File: src/rtl/matmul_result_serializer_if.sv
// Result-serializer bus: done/result capture side plus byte-wide valid/ready stream and overrun status.
interface matmul_result_serializer_if #(
  parameter int N_ELEM = 9,
  parameter int ELEM_W = 16
);
  logic                       done_in;
  logic [N_ELEM*ELEM_W-1:0]   c_flat;
  logic [7:0]                 out_data;
  logic                       out_valid;
  logic                       out_ready;
  logic                       out_last;
  logic                       busy;
  logic                       overrun;
  logic                       ovr_clr;

  // Serializer side
  modport slave (
    input  done_in, c_flat, out_ready, ovr_clr,
    output out_data, out_valid, out_last, busy, overrun
  );

  // Multiplier / sink side
  modport master (
    output done_in, c_flat, out_ready, ovr_clr,
    input  out_data, out_valid, out_last, busy, overrun
  );
endinterface

File: src/rtl/matmul_result_serializer.sv
// Shadows the 144-bit result on done_in and streams it out as 18 bytes, element 0 low byte first.
// First byte 1 cycle after done_in; holds byte under out_ready low; done_in while busy is dropped and flagged.
module matmul_result_serializer #(
  parameter int N_ELEM = 9,
  parameter int ELEM_W = 16
) (
  input  logic                     clk,
  input  logic                     rst_n,
  matmul_result_serializer_if.slave bus
);
  localparam int BYTES_PER_ELEM = ELEM_W / 8;
  localparam int N_BYTES        = N_ELEM * BYTES_PER_ELEM;
  localparam int SHADOW_W       = N_ELEM * ELEM_W;
  localparam int IDX_W          = 5;
  localparam int OFF_W          = $clog2(SHADOW_W);
  localparam logic [IDX_W-1:0] LAST_IDX = IDX_W'(N_BYTES - 1);

  typedef enum logic {IDLE, SEND} state_t;

  state_t              state_q, state_d;
  logic [IDX_W-1:0]    idx_q, idx_d;
  logic [SHADOW_W-1:0] shadow_q, shadow_d;
  logic                ovr_q, ovr_d;

  logic                valid_w;
  logic                xfer_w;
  logic                final_xfer_w;
  logic                ovr_set_w;
  logic [OFF_W-1:0]    byte_off_w;

  assign valid_w      = (state_q == SEND);
  assign xfer_w       = valid_w && bus.out_ready;
  assign final_xfer_w = xfer_w && (idx_q == LAST_IDX);
  assign byte_off_w   = OFF_W'(idx_q) << 3;

  always_ff @(posedge clk or negedge rst_n) begin
    if (!rst_n) begin
      state_q  <= IDLE;
      idx_q    <= '0;
      shadow_q <= '0;
      ovr_q    <= 1'b0;
    end else begin
      state_q  <= state_d;
      idx_q    <= idx_d;
      shadow_q <= shadow_d;
      ovr_q    <= ovr_d;
    end
  end

  always_comb begin
    state_d   = state_q;
    idx_d     = idx_q;
    shadow_d  = shadow_q;
    ovr_set_w = 1'b0;
    case (state_q)
      IDLE: begin
        if (bus.done_in) begin
          shadow_d = bus.c_flat;
          idx_d    = '0;
          state_d  = SEND;
        end
      end
      SEND: begin
        if (final_xfer_w) begin
          idx_d = '0;
          // A capture landing on the final transfer chains the next frame with no bubble.
          if (bus.done_in) begin
            shadow_d = bus.c_flat;
          end else begin
            state_d = IDLE;
          end
        end else if (xfer_w) begin
          idx_d = idx_q + IDX_W'(1);
        end
        if (bus.done_in && !final_xfer_w) begin
          ovr_set_w = 1'b1;
        end
      end
      default: begin
        state_d = IDLE;
        idx_d   = '0;
      end
    endcase
    if (ovr_set_w) begin
      ovr_d = 1'b1;
    end else if (bus.ovr_clr) begin
      ovr_d = 1'b0;
    end else begin
      ovr_d = ovr_q;
    end
  end

  assign bus.out_valid = valid_w;
  assign bus.busy      = valid_w;
  assign bus.out_last  = valid_w && (idx_q == LAST_IDX);
  assign bus.out_data  = shadow_q[byte_off_w +: 8];
  assign bus.overrun   = ovr_q;

endmodule

File: src/flat_wrapper.sv
// flat-port wrapper written by rule: the top's interface ports become plain ports
module matmul_result_serializer_flat 
#(
  parameter int N_ELEM = 9,
  parameter int ELEM_W = 16
)
  (clk, rst_n, bus_done_in, bus_c_flat, bus_out_ready, bus_ovr_clr, bus_out_data, bus_out_valid, bus_out_last, bus_busy, bus_overrun);
  matmul_result_serializer_if #(.N_ELEM(N_ELEM), .ELEM_W(ELEM_W)) bus_i ();
  input  logic clk;
  input  logic rst_n;
  input wire logic [$bits(bus_i.done_in)-1:0] bus_done_in;
  input wire logic [$bits(bus_i.c_flat)-1:0] bus_c_flat;
  input wire logic [$bits(bus_i.out_ready)-1:0] bus_out_ready;
  input wire logic [$bits(bus_i.ovr_clr)-1:0] bus_ovr_clr;
  output wire logic [$bits(bus_i.out_data)-1:0] bus_out_data;
  output wire logic [$bits(bus_i.out_valid)-1:0] bus_out_valid;
  output wire logic [$bits(bus_i.out_last)-1:0] bus_out_last;
  output wire logic [$bits(bus_i.busy)-1:0] bus_busy;
  output wire logic [$bits(bus_i.overrun)-1:0] bus_overrun;
  assign bus_i.done_in = bus_done_in;
  assign bus_i.c_flat = bus_c_flat;
  assign bus_i.out_ready = bus_out_ready;
  assign bus_i.ovr_clr = bus_ovr_clr;
  assign bus_out_data = bus_i.out_data;
  assign bus_out_valid = bus_i.out_valid;
  assign bus_out_last = bus_i.out_last;
  assign bus_busy = bus_i.busy;
  assign bus_overrun = bus_i.overrun;
  matmul_result_serializer #(.N_ELEM(N_ELEM), .ELEM_W(ELEM_W)) u_core (.clk(clk), .rst_n(rst_n), .bus(bus_i));
endmodule
File: config.mk
export PLATFORM = asap7
export DESIGN_NAME = matmul_result_serializer_flat
export DESIGN_NICKNAME = d
export VERILOG_FILES = /design/src/rtl/matmul_result_serializer_if.sv /design/src/rtl/matmul_result_serializer.sv /design/src/flat_wrapper.sv
export SDC_FILE = /design/constraint.sdc
export NUM_CORES = 1
export LEC_CHECK = 0
export BUFFER_PORTS_ARGS = -buffer_cell BUFx2_ASAP7_75t_R
export CORE_MARGIN = 1.5
export CORE_UTILIZATION = 40
export CORNER = BC
export DETAILED_ROUTE_END_ITERATION = 6
export GPL_ROUTABILITY_DRIVEN = 1
export PLACE_DENSITY_LB_ADDON = 0.08
export SLEW_MARGIN = 5
export SYNTH_ARGS = -nofsm -noshare
export SYNTH_HDL_FRONTEND = slang
export SYNTH_SLANG_ARGS = --single-unit
export TNS_END_PERCENT = 5
File: constraint.sdc
# times in ps, capacitances in fF
create_clock -name clk -period 330 [get_ports clk]
set_input_delay 66 -clock clk [delete_from_list [all_inputs] [get_ports clk]]
set_output_delay 66 -clock clk [all_outputs]
set_load 0.5 [all_outputs]
# Word-level counts from Yosys, hierarchy flattened
# Cells that the tools add are included.
[word_totals]
regBits = 151
out_inout_bits = 12
word_cells = 32
in_bits = 149
[op_classes]
n_bitwise = 1
n_reduce_logical = 7
n_addsub = 1
mux = 14
shift = 1
n_eq_ne = 4
[ops]
columns = ["op", "n"]
rows = [
  ["two-way mux 144 bit", 2],
  ["case mux 144 bit (2 select lines)", 1],
  ["variable part select 144 x 9 -> 8 bit", 1],
  ["two-way mux 5 bit", 3],
  ["case mux 5 bit (2 select lines)", 1],
  ["two-way mux 1 bit", 6],
  ["adder 5 x 1 -> 5 bit, second input constant", 1],
  ["== test 5 bit, second input constant", 1],
  ["logical AND 1 bit", 4],
  ["inequality test 2 bit, second input constant", 2],
  ["inequality test 3 bit, second input constant", 1],
  ["case mux 1 bit (2 select lines)", 1],
  ["AND reduction 2 bit", 1],
  ["nonzero test 2 bit", 1],
  ["zero test 1 bit", 1],
  ["inverter 1 bit", 1],
]

# Longest topological paths before layout
# Gate-level depths: netlist of the first run.
[depth]
ltp_word = 7
ltp_mapped = 9

# Worst setup path after synthesis of the first run
# OpenSTA, ideal clock, no wires.
[synth_timing]
path_type = "register to output"
start = "register u_core.idx_q[1]"
end = "output bus_out_data[3]"
t_required_ps = 264.0
setup_slack_ps = 83.9
t_arrival_ps = 180.1
stages_incl_launch_ff = 7
path_cell_list = "DFFASRHQNx1 -> INVx1 -> AND2x2 -> BUFx2 -> OA211x2 -> OR4x1 -> AO211x2"
[synth_between]
elab_chain_len = 1
[synth_lines]
columns = ["item", "line", "text"]
rows = [
  ["start, declared", "matmul_result_serializer.sv:21", "logic [IDX_W-1:0] idx_q, idx_d;"],
  ["start signal, assigned", "matmul_result_serializer.sv:44", "idx_q <= idx_d;"],
  ["variable part select 144 x 9 -> 8 bit", "matmul_result_serializer.sv:96", "assign bus.out_data = shadow_q[byte_off_w +: 8];"],
  ["end, declared", "flat_wrapper.sv:15", "output wire logic [$bits(bus_i.out_data)-1:0] bus_out_data;"],
]
# Every way passes these cells.

# Final worst setup path of the first run
[layout_timing]
start = "register u_core.idx_q[0]"
end = "output bus_out_data[3]"
# Same word-level chain as after synthesis.

==> impl_metrics.csv, run 1 <==
group,metric,value,unit
logic_synthesis,synth_area_leaders,"DFFASRHQNx1 50%, AO21x1 12%, NOR2x1 11%",
setup_path,slowest_stage,"DFFASRHQNx1",
drt,vias_per_cell,6.66,
logic_synthesis,synth_top_area_share,0.500,
global_routing,grt_pass1_vias,7190,
setup_path,start_kind,"register",
setup_path,r2r_slack,60,ps
place,dpl.hpwl,2000,microns
logic_synthesis,synth-async-reset-ratio,1.00,
setup_path,crit_chain,"BUFx6f > BUFx12f > AND2x4 > AO21x1 > AOI22x1 > AND3x1 > AO211x2 > BUFx3",
drt,drtIter0Drc,290,
setup_path,arrival,264,ps
place,portBuffers,160,
setup_path,r2r_end,"u_core.shadow_q[119]",
setup_path,cp_top_family,"buffers and inverters",
status,violations,"setup timing",
finish,final-seq-area,57.2,sq um
worst_hold_path,hold_class,"in2reg",
run,cap_viol_max_count,0,
clock_tree,cts-htree-levels,4,
global_routing,m4_usage,0.0300,
drt,drt-pass1-iter-count,3,
floorplanning,initial_core_util,0.405,
sta,fin_ws,-0.413,ps
drt,avgRoutedWirePerCell,2.30,microns
setup_path,worst_setup_path_end_kind,"output port",
logic_synthesis,ys_ff_latch,151,
setup_path,path_class,"reg2out",
logic_synthesis,netlist_area,114,sq um
floorplanning,die_h,19.9,microns
floorplanning,coreArea,283,sq um
finish,syn_to_final_growth,23.6,%
logic_synthesis,synthTopCellsByCount,"163 x AO21x1, 151 x DFFASRHQNx1, 147 x NOR2x1",
sta,slew_violations,0,
clock_tree,cts_sinks,151,
logic_synthesis,ys_warn_count,1,
floorplanning,row_count,62,
drt,via_count,8072,
global_routing,grt_pass1_wl,4030,microns
logic_synthesis,yosysTopAreaCell,"DFFASRHQNx1",
logic_synthesis,synthCells,777,
sta,period_needed,330,ps
logic_synthesis,synth_xor_area_frac,0.00140,
sta,fin_skew,3.17,ps
clock_tree,clk_path_buf_depth,2,
drt,route.antenna.remaining_nets,0,
floorplanning,ioPinCount,161,
drt,drc,0,
clock_tree,path_clk_slew,15,ps
global_routing,grt_max_degree,83,
setup_path,reg2reg_depth,7,
sta,worst_pin_slew,152,ps
finish,final-instance-count-excl-fill,1212,
sta,finalHoldViolCount,0,
sta,setup_viol,3,
finish,fill_cells,1576,
logic_synthesis,synth_fa_ha_area_frac,0,
floorplanning,die_area,397,sq um
sta,fmax,3.03,GHz
worst_hold_path,worstHoldStart,"bus_c_flat[143]",
logic_synthesis,synth_ff_type,"DFFASRHQNx1",
clock_tree,cts_made_buffers,17,
setup_path,crit_buf_inv,3,
logic_synthesis,ys_types,28,
worst_hold_path,min_to,"u_core.shadow_q[143]",
setup_path,cp_max_fo,25,
finish,insertedDiodeCount,0,
finish,layout.nets,1224,
logic_synthesis,synth_seq_area_share,0.500,
finish,multiInputGateArea,49.2,sq um
logic_synthesis,synth.avg_cell_area,0.147,sq um
logic_synthesis,synth_comb_area_leader,"compound AO/OA/AOI/OAI gates",
sta,min_period_over_period,1.00,
global_routing,gr-max-usage-layer,"M2",
worst_hold_path,holdPathStages,2,
setup_path,cp.required,264,ps
sta,rsz0062_at_grt,"true",
global_routing,globalRouteTotalUtil,0.0833,
sta,max_slew_margin,0.525,
sta,setup_tns,-0.827,ps
logic_synthesis,synth_most_common_cell,"AO21x1",
power_and_ir_drop,p_per_area,27400,nW/um^2
global_routing,grtUsagem3,0.153,
clock_tree,cts_tree,"done",
status,status,"complete, but fails checks",
power_and_ir_drop,total_power,0.00388,W
clock_tree,ctsRootBufferMaster,"BUFx4",
global_routing,grt_remaining_overflow,0,
power_and_ir_drop,power_leakage,72.6,nW
logic_synthesis,synth_compound_area_frac,0.217,
setup_path,crit_path_max_incr_delay,46,ps
power_and_ir_drop,peakVddDrop,7410,uV
clock_tree,clk_latency,63,ps
setup_path,rr_startpoint,"u_core.idx_q[1]",
finish,drive_above_1_share,0.299,
global_routing,m2_usage,0.196,
floorplanning,die_w,19.9,microns
place,gp_congestion,0.551,
drt,finalWirelength,2790,microns
logic_synthesis,yosys.area_share.simple,0.202,
place,placedCellCount,1169,
per-layer routing:
| layer | wire (microns) | vias to the layer above | share of wire |
|---|---|---|---|
| M4 | 243 | 105 | 0.087 |
| M6 | 0 | 0 | 0 |
| M7 | 0 | - | 0 |
| M5 | 144 | 0 | 0.052 |
| M1 | - | 3029 | - |
| M3 | 1290 | 423 | 0.46 |
| M2 | 1120 | 4515 | 0.40 |
what timing repair did:
action / in CTS / in global routing
pin swaps: 0 / 21
setup buffers: 5 / 0
endpoints found under the hold margin: 0 / 0
gates cloned: 1 / 5
endpoints found under the setup margin: 8 / 8
resized for setup: 6 / 28
hold buffers: 0 / 0
worst max-delay path by stage:
stage | from | endpoint | slack (ps) | depth (start not counted)
5_1_grt | u_core.idx_q[0] | bus_out_data[0] | -8 | 8
2_1_floorplan | u_core.idx_q[1] | bus_out_data[3] | 84 | 6
6_report | u_core.idx_q[0] | bus_out_data[3] | -0.4 | 8
3_3_place_gp | u_core.idx_q[0] | u_core.shadow_q[5] | 56 | 6
4_1_cts | u_core.idx_q[0] | bus_out_data[3] | 0.3 | 8
3_5_place_dp | u_core.idx_q[0] | bus_out_data[7] | 55 | 7
per-stage QoR:
step	hold slack [ps]	area (sq um)	worst slack [ps]	utilization
floorplan	47.0	121	83.9	-
global placement	48.1	133	56.3	0.468
detailed placement	48.5	133	54.7	0.468
CTS	8.77	139	0.280	0.491
global route	9.03	141	-7.56	0.500
finish	13.0	141	-0.413	0.500
sequential cells by signal, indices dropped and copies added (netlist names):
signal and count:
u_core.idx_q 5, u_core.bus.busy 1, u_core.shadow_q 144, u_core.bus.overrun 1
layout make-up:
cell class / instances / share of cell area
Clock inverter: 11 / 0.00887
Inverter: 65 / 0.0206
Timing Repair Buffer: 184 / 0.117
Tap cell: 124 / 0.0256
Sequential cell: 151 / 0.405
Tie cell: 151 / 0.0467
Multi-Input combinational cell: 505 / 0.348
Clock buffer: 21 / 0.0292
power by group:
part / internal [W] / switching [W] / total [W]
registers: 0.00118 / 0.000273 / 0.00145
logic: 0.000983 / 0.000783 / 0.00177
clock network: 0.000370 / 0.000297 / 0.000667
total: 0.00253 / 0.00135 / 0.00388
logic make-up after synthesis:
| family | after synthesis |
|---|---|
| and+or+nand+nor | 260 |
| DFF | 151 |
| AOI/OAI and AO/OA | 244 |
| xor gates and xnor gates | 1 |
| buffers and inverters | 120 |
| other | 1 |
placed cells by master (no fill, tap or decap), types with 2 or more instances in the layout:
cell type    instances
BUFx24               3
BUFx2              156
AO21x1             163
OR3x1               10
BUFx6f               4
DFFASRHQNx1        151
AND3x1              10
INVx3                2
OA211x2             57
AND2x2              17
OA21x2               3
AOI22x1              8
BUFx3               13
INVx1               64
BUFx10              19
BUFx16f              3
AND2x4               4
OAI21x1              3
OR4x1                8
INVx5                6
OR2x2                2
TIEHIx1            151
NAND2x1             45
AO211x2              8
NAND2x2             13
BUFx8                3
BUFx12f              2
NOR2x1             146
INVx4                2
Power figures use the tool's default switching activity.
==> run 2: changes to the inputs <==
Settings changed: ABC_AREA from default to 1, BUFFER_PORTS_ARGS -buffer_cell BUFx2_ASAP7_75t_R to default, CTS_CLUSTER_DIAMETER from default to 15, DONT_BUFFER_PORTS from default to 1.
==> run 2 against run 1 <==
Net effect:
- the flow still finishes with violations (setup timing)
- sequential share of layout area is 2.5 points lower
- sequential cell count stayed put
- clock-buffer cell count is 4 higher
- critical path type unchanged
==> impl_metrics.csv, run 2 <==
group,metric,value,unit
global_routing,grt_max_degree,114,
place,portBuffers,0,
setup_path,worst_setup_path_end_kind,"output port",
setup_path,path_class,"reg2out",
setup_path,crit_path_frequent_cell,"OAI21x1",
drt,finalWirelength,3250,microns
setup_path,arrival,272,ps
sta,min_period_over_period,1.03,
sta,fin_ws,-8.37,ps
sta,fin_skew,3.82,ps
floorplanning,die_w,21.5,microns
sta,finalHoldViolCount,0,
logic_synthesis,synth_seq_area_share,0.418,
clock_tree,cts_made_buffers,17,
finish,reg_top3,"u_core.shadow_q (144), u_core.idx_q (5)",
clock_tree,cts-htree-levels,4,
clock_tree,clk_path_buf_depth,2,
place,gp_congestion,0.568,
finish,fill_cells,1758,
drt,drt-pass1-iter-count,3,
logic_synthesis,synthTopCellsByCount,"204 x AOI21x1, 151 x DFFASRHQNx1, 144 x NOR3x1",
drt,route.antenna.remaining_nets,0,
status,status,"complete, but fails checks",
logic_synthesis,netlist_area,137,sq um
setup_path,setup.worst_path.start,"u_core.idx_q[0]",
floorplanning,die_area,463,sq um
setup_path,endpoint,"bus_out_data[6]",
logic_synthesis,synth_area_leaders,"DFFASRHQNx1 42%, AOI21x1 17%, NOR3x1 17%",
drt,avgRoutedWirePerCell,2.80,microns
sta,period_needed,338,ps
logic_synthesis,ys_ff_latch,151,
setup_path,crit_chain,"BUFx6f > AND2x4 > NOR2x1 > OAI21x1 > NAND2x1 > OAI21x1 > OAI21x1",
setup_path,crit_buf_inv,1,
logic_synthesis,synth.avg_cell_area,0.156,sq um
power_and_ir_drop,power_leakage,65.7,nW
sta,whs,3.07,ps
power_and_ir_drop,p_per_area,25000,nW/um^2
global_routing,grt_remaining_overflow,0,
clock_tree,cts_sinks,151,
clock_tree,ctsRootBufferMaster,"BUFx4",
setup_path,reg2reg_depth,8,
sta,slew_violations,0,
finish,drive_above_1_share,0.113,
drt,via_count,8450,
finish,top_register,"u_core.shadow_q",
sta,max_slew_margin,0.357,
drt,drc,0,
finish,largest_reg_flops,144,
sta,setup_tns,-20.0,ps
place,dpl.hpwl,2450,microns
power_and_ir_drop,total_power,0.00377,W
logic_synthesis,synth-async-reset-ratio,1.00,
worst_hold_path,hold_class,"in2reg",
clock_tree,cts_tree,"done",
floorplanning,ioPinCount,161,
power_and_ir_drop,peakVddDrop,6170,uV
floorplanning,initial_core_util,0.404,
setup_path,r2r_end,"u_core.shadow_q[4]",
setup_path,slowest_stage,"DFFASRHQNx1",
status,violations,"setup timing",
logic_synthesis,synth_most_common_cell,"AOI21x1",
logic_synthesis,ys_types,28,
floorplanning,die_h,21.5,microns
clock_tree,clk_latency,64,ps
finish,syn_to_final_growth,10.0,%
global_routing,globalRouteTotalUtil,0.0860,
sta,rsz0062_at_grt,"true",
floorplanning,coreArea,339,sq um
finish,insertedDiodeCount,0,
setup_path,cp.required,264,ps
setup_path,critical_path_cell_count,7,
worst_hold_path,worstHoldStart,"bus_c_flat[12]",
logic_synthesis,synth_ff_type,"DFFASRHQNx1",
setup_path,r2r_slack,57,ps
drt,vias_per_cell,7.26,
finish,final_common_cell,"AOI21x1",
setup_path,rr_startpoint,"u_core.idx_q[0]",
finish,final_cell_mix,"204 x AOI21x1, 151 x DFFASRHQNx1, 151 x TIEHIx1",
finish,layout.nets,1166,
sta,worst_pin_slew,206,ps
logic_synthesis,synth_top_area_share,0.418,
sta,setup_viol,3,
logic_synthesis,ys_warn_count,1,
sta,fmax,2.96,GHz
global_routing,grt_pass1_vias,7783,
logic_synthesis,synthCells,881,
floorplanning,row_count,68,
clock_tree,path_clk_slew,13,ps
drt,drtIter0Drc,128,
logic_synthesis,yosysTopAreaCell,"DFFASRHQNx1",
setup_path,crit_path_max_incr_delay,54,ps
global_routing,grt_pass1_wl,4800,microns
setup_path,cp_top_family,"simple AND/OR/NAND/NOR gates",
run,cap_viol_max_count,0,
setup_path,cp_max_fo,42,
setup_path,start_kind,"register",
run 2: timing repair:
| action | in CTS | in global routing |
|---|---|---|
| hold endpoints to repair | 114 | 3 |
| setup buffers | 0 | 1 |
| hold buffers | 3 | 3 |
| endpoints found under the setup margin | 0 | 8 |
run 2: through the flow:
stage	setup slack, ps	util	instances	instance area (sq um)
after floorplan	85.0	-	1031	144
after global placement	69.0	0.427	1127	145
after detailed placement	70.6	0.427	1127	145
after CTS	0.750	0.443	1160	150
after global routing	-18.8	0.445	1164	151
final	-8.37	0.445	1164	151
run 2: kinds of logic after synthesis:
kind of cell,count (synthesis),share of synthesized area
compound gates,278,0.236
simple gates,283,0.266
flops,151,0.418
buf+inv,166,0.0779
other cells,1,0.000319
xor+xnor,2,0.00234
run 2: how the worst min path moves through the flow:
stage,endpoint,cells past startpoint
2_1_floorplan,u_core.shadow_q[24],1
3_3_place_gp,u_core.shadow_q[93],1
3_5_place_dp,u_core.shadow_q[93],1
4_1_cts,u_core.shadow_q[56],2
5_1_grt,u_core.shadow_q[43],2
6_report,u_core.shadow_q[12],2
run 2: layout make-up:
| type | instances | area, sq um | share of cell area |
|---|---|---|---|
| multi-input cells | 563 | 69.2 | 0.459 |
| inverters | 92 | 4.14 | 0.0275 |
| flip-flops and latches | 151 | 57.2 | 0.380 |
| clock buffers | 25 | 4.68 | 0.0310 |
| tie cells | 151 | 6.60 | 0.0438 |
| clock inverters | 5 | 0.423 | 0.00280 |
| repair buffers | 41 | 4.51 | 0.0299 |
| well taps | 136 | 3.97 | 0.0263 |
run 2: power by group:
group,switching [W],internal (W),total [W],leakage (nW)
sequential,0.000275,0.00117,0.00144,18.8
combinational,0.00105,0.000610,0.00166,42.2
clock,0.000272,0.000397,0.000669,4.67
run 2: per-layer routing:
layer  track usage  wire [microns]  vias to the layer above
M7               0               0                        -
M4          0.0319             252                      109
M2           0.201            1340                     4921
M6               0               0                        0
M1               -               -                     3051
M3           0.162            1520                      369
M5          0.0286             148                        0
==> run 3: changes to the inputs <==
Settings changed: CORE_MARGIN 1.5 to default, CTS_CLUSTER_SIZE from default to 25, SKIP_CTS_REPAIR_TIMING from default to 1.
==> run 3 against run 2 <==
Net effect:
- the flow finishes with violations (hold timing)
- power is 0.90% higher
- register-to-register slack worse by 5 ps
- sequential cell count stayed put
- clock-buffer cell count is 7 lower
- cell area is 2.5% higher
- cell count is 2.8% higher
- clock power is 3.1% lower
- sequential share of layout area is 0.93 points lower
- combinational power is 3% higher
- die area is 9.1% lower
- critical path type unchanged
- largest power group unchanged
- highest routed layer unchanged
==> impl_metrics.csv, run 3 (synthesis gave the netlist of run 2 again) <==
group,metric,value,unit
status,status,"complete, but fails checks",
status,violations,"hold timing",
sta,finalHoldViolCount,2,
sta,worst_pin_slew,220,ps
place,dpl.hpwl,2310,microns
clock_tree,cts-htree-levels,4,
finish,reg_top3,"u_core.shadow_q (144), u_core.idx_q (5)",
setup_path,arrival,257,ps
drt,drtIter0Drc,163,
finish,final_cell_mix,"204 x AOI21x1, 151 x DFFASRHQNx1, 151 x TIEHIx1",
drt,route.m4.wl,183,microns
finish,drive_above_1_share,0.148,
power_and_ir_drop,p_per_area,24600,nW/um^2
clock_tree,ctsRootBufferMaster,"BUFx4",
floorplanning,row_count,68,
drt,route.antenna.remaining_nets,0,
finish,top_register,"u_core.shadow_q",
drt,drt-pass1-iter-count,3,
drt,vias_per_cell,7.02,
drt,wl_m3,1580,microns
global_routing,grt_pass1_vias,7613,
setup_path,start_kind,"register",
global_routing,grt_max_degree,152,
drt,drc,0,
clock_tree,path_clk_slew,14,ps
place,gp_congestion,0.555,
drt,m2_length,1260,microns
clock_tree,clk_latency,65,ps
power_and_ir_drop,power_leakage,68.0,nW
place,portBuffers,0,
clock_tree,cts_sinks,151,
drt,via_count,8402,
global_routing,grt_remaining_overflow,0,
finish,layout.nets,1197,
setup_path,path_class,"reg2out",
run,cap_viol_max_count,0,
sta,fmax,3.10,GHz
setup_path,r2r_slack,52,ps
finish,largest_reg_flops,144,
global_routing,grt_pass1_wl,4600,microns
finish,final_common_cell,"AOI21x1",
floorplanning,ioPinCount,161,
drt,avgRoutedWirePerCell,2.62,microns
sta,max_slew_margin,0.312,
floorplanning,die_area,421,sq um
worst_hold_path,hold_class,"in2async",
setup_path,cp_max_fo,37,
finish,insertedDiodeCount,0,
sta,fin_skew,4.77,ps
drt,finalWirelength,3140,microns
sta,setup_viol,0,
place,pre_cts_ws,31.4,ps
power_and_ir_drop,peakVddDrop,5800,uV
finish,syn_to_final_growth,12.8,%
setup_path,cp.required,264,ps
clock_tree,clk_path_buf_depth,2,
floorplanning,initial_core_util,0.404,
sta,fin_ws,7.20,ps
sta,slew_violations,0,
setup_path,worst_setup_path_end_kind,"output port",
sta,whs,-1.59,ps
floorplanning,die_w,20.5,microns
sta,period_needed,323,ps
finish,fin_util,0.456,
clock_tree,cts_made_buffers,17,
clock_tree,cts_tree,"done",
finish,fin_area,155,sq um
place,dpl_cell_area,145,sq um
floorplanning,coreArea,339,sq um
sta,min_period_over_period,0.978,
floorplanning,die_h,20.5,microns
global_routing,globalRouteTotalUtil,0.0915,
[run 3: worst paths after layout]
check	from	end	cells after the start
min in group clk	bus_c_flat[52]	u_core.shadow_q[52]	2
hold reg to reg	u_core.shadow_q[92]	u_core.shadow_q[92]	1
hold / removal	rst_n	u_core.shadow_q[129]	0
max in group asynchronous	rst_n	u_core.shadow_q[75]	1
setup / recovery	u_core.idx_q[0]	bus_out_data[5]	8
setup reg to reg	u_core.idx_q[1]	u_core.shadow_q[1]	8
[run 3: final cells by class]
type	count	area (sq um)
fillers	1757	184
well taps	136	3.97
clock inverters	14	2.03
inverters	92	4.16
repair buffers	72	7.35
tie cells	151	6.60
clock buffers	18	3.54
flip-flops and latches	151	57.2
multi-input cells	563	69.7
[run 3: report_power, final]
group / internal [W] / switching, W / leakage [nW] / total [W]
logic: 0.000647 / 0.00106 / 44.8 / 0.00171
registers: 0.00117 / 0.000278 / 18.8 / 0.00144
clock network: 0.000332 / 0.000316 / 4.45 / 0.000648
total: 0.00214 / 0.00166 / 68.0 / 0.00380
[run 3: worst max-delay path: stages (launching register included)]
cell	delay [ps]
DFFASRHQNx1	62
BUFx3	24
BUFx16f	21
NAND2x1	19
AOI21x1	11
OAI21x1	13
NAND2x1	10
OAI21x1	14
OAI21x1	9
[run 3: through the flow]
step | instances | TNS, ps | power, W
5_1_grt | 1197 | -10.9 | 0.00395
4_1_cts | 1157 | -288 | 0.00374
3_5_place_dp | 1125 | 0 | 0.00310
6_report | 1197 | 0 | 0.00380
2_1_floorplan | 1031 | 0 | 0.00288
3_3_place_gp | 1125 | 0 | 0.00309
[run 3: routing by layer]
layer	track usage	share of wire
M2	0.211	0.40
M3	0.184	0.50
M4	0.0277	0.058
M5	0.0243	0.038
M6	0	0
M7	0	0
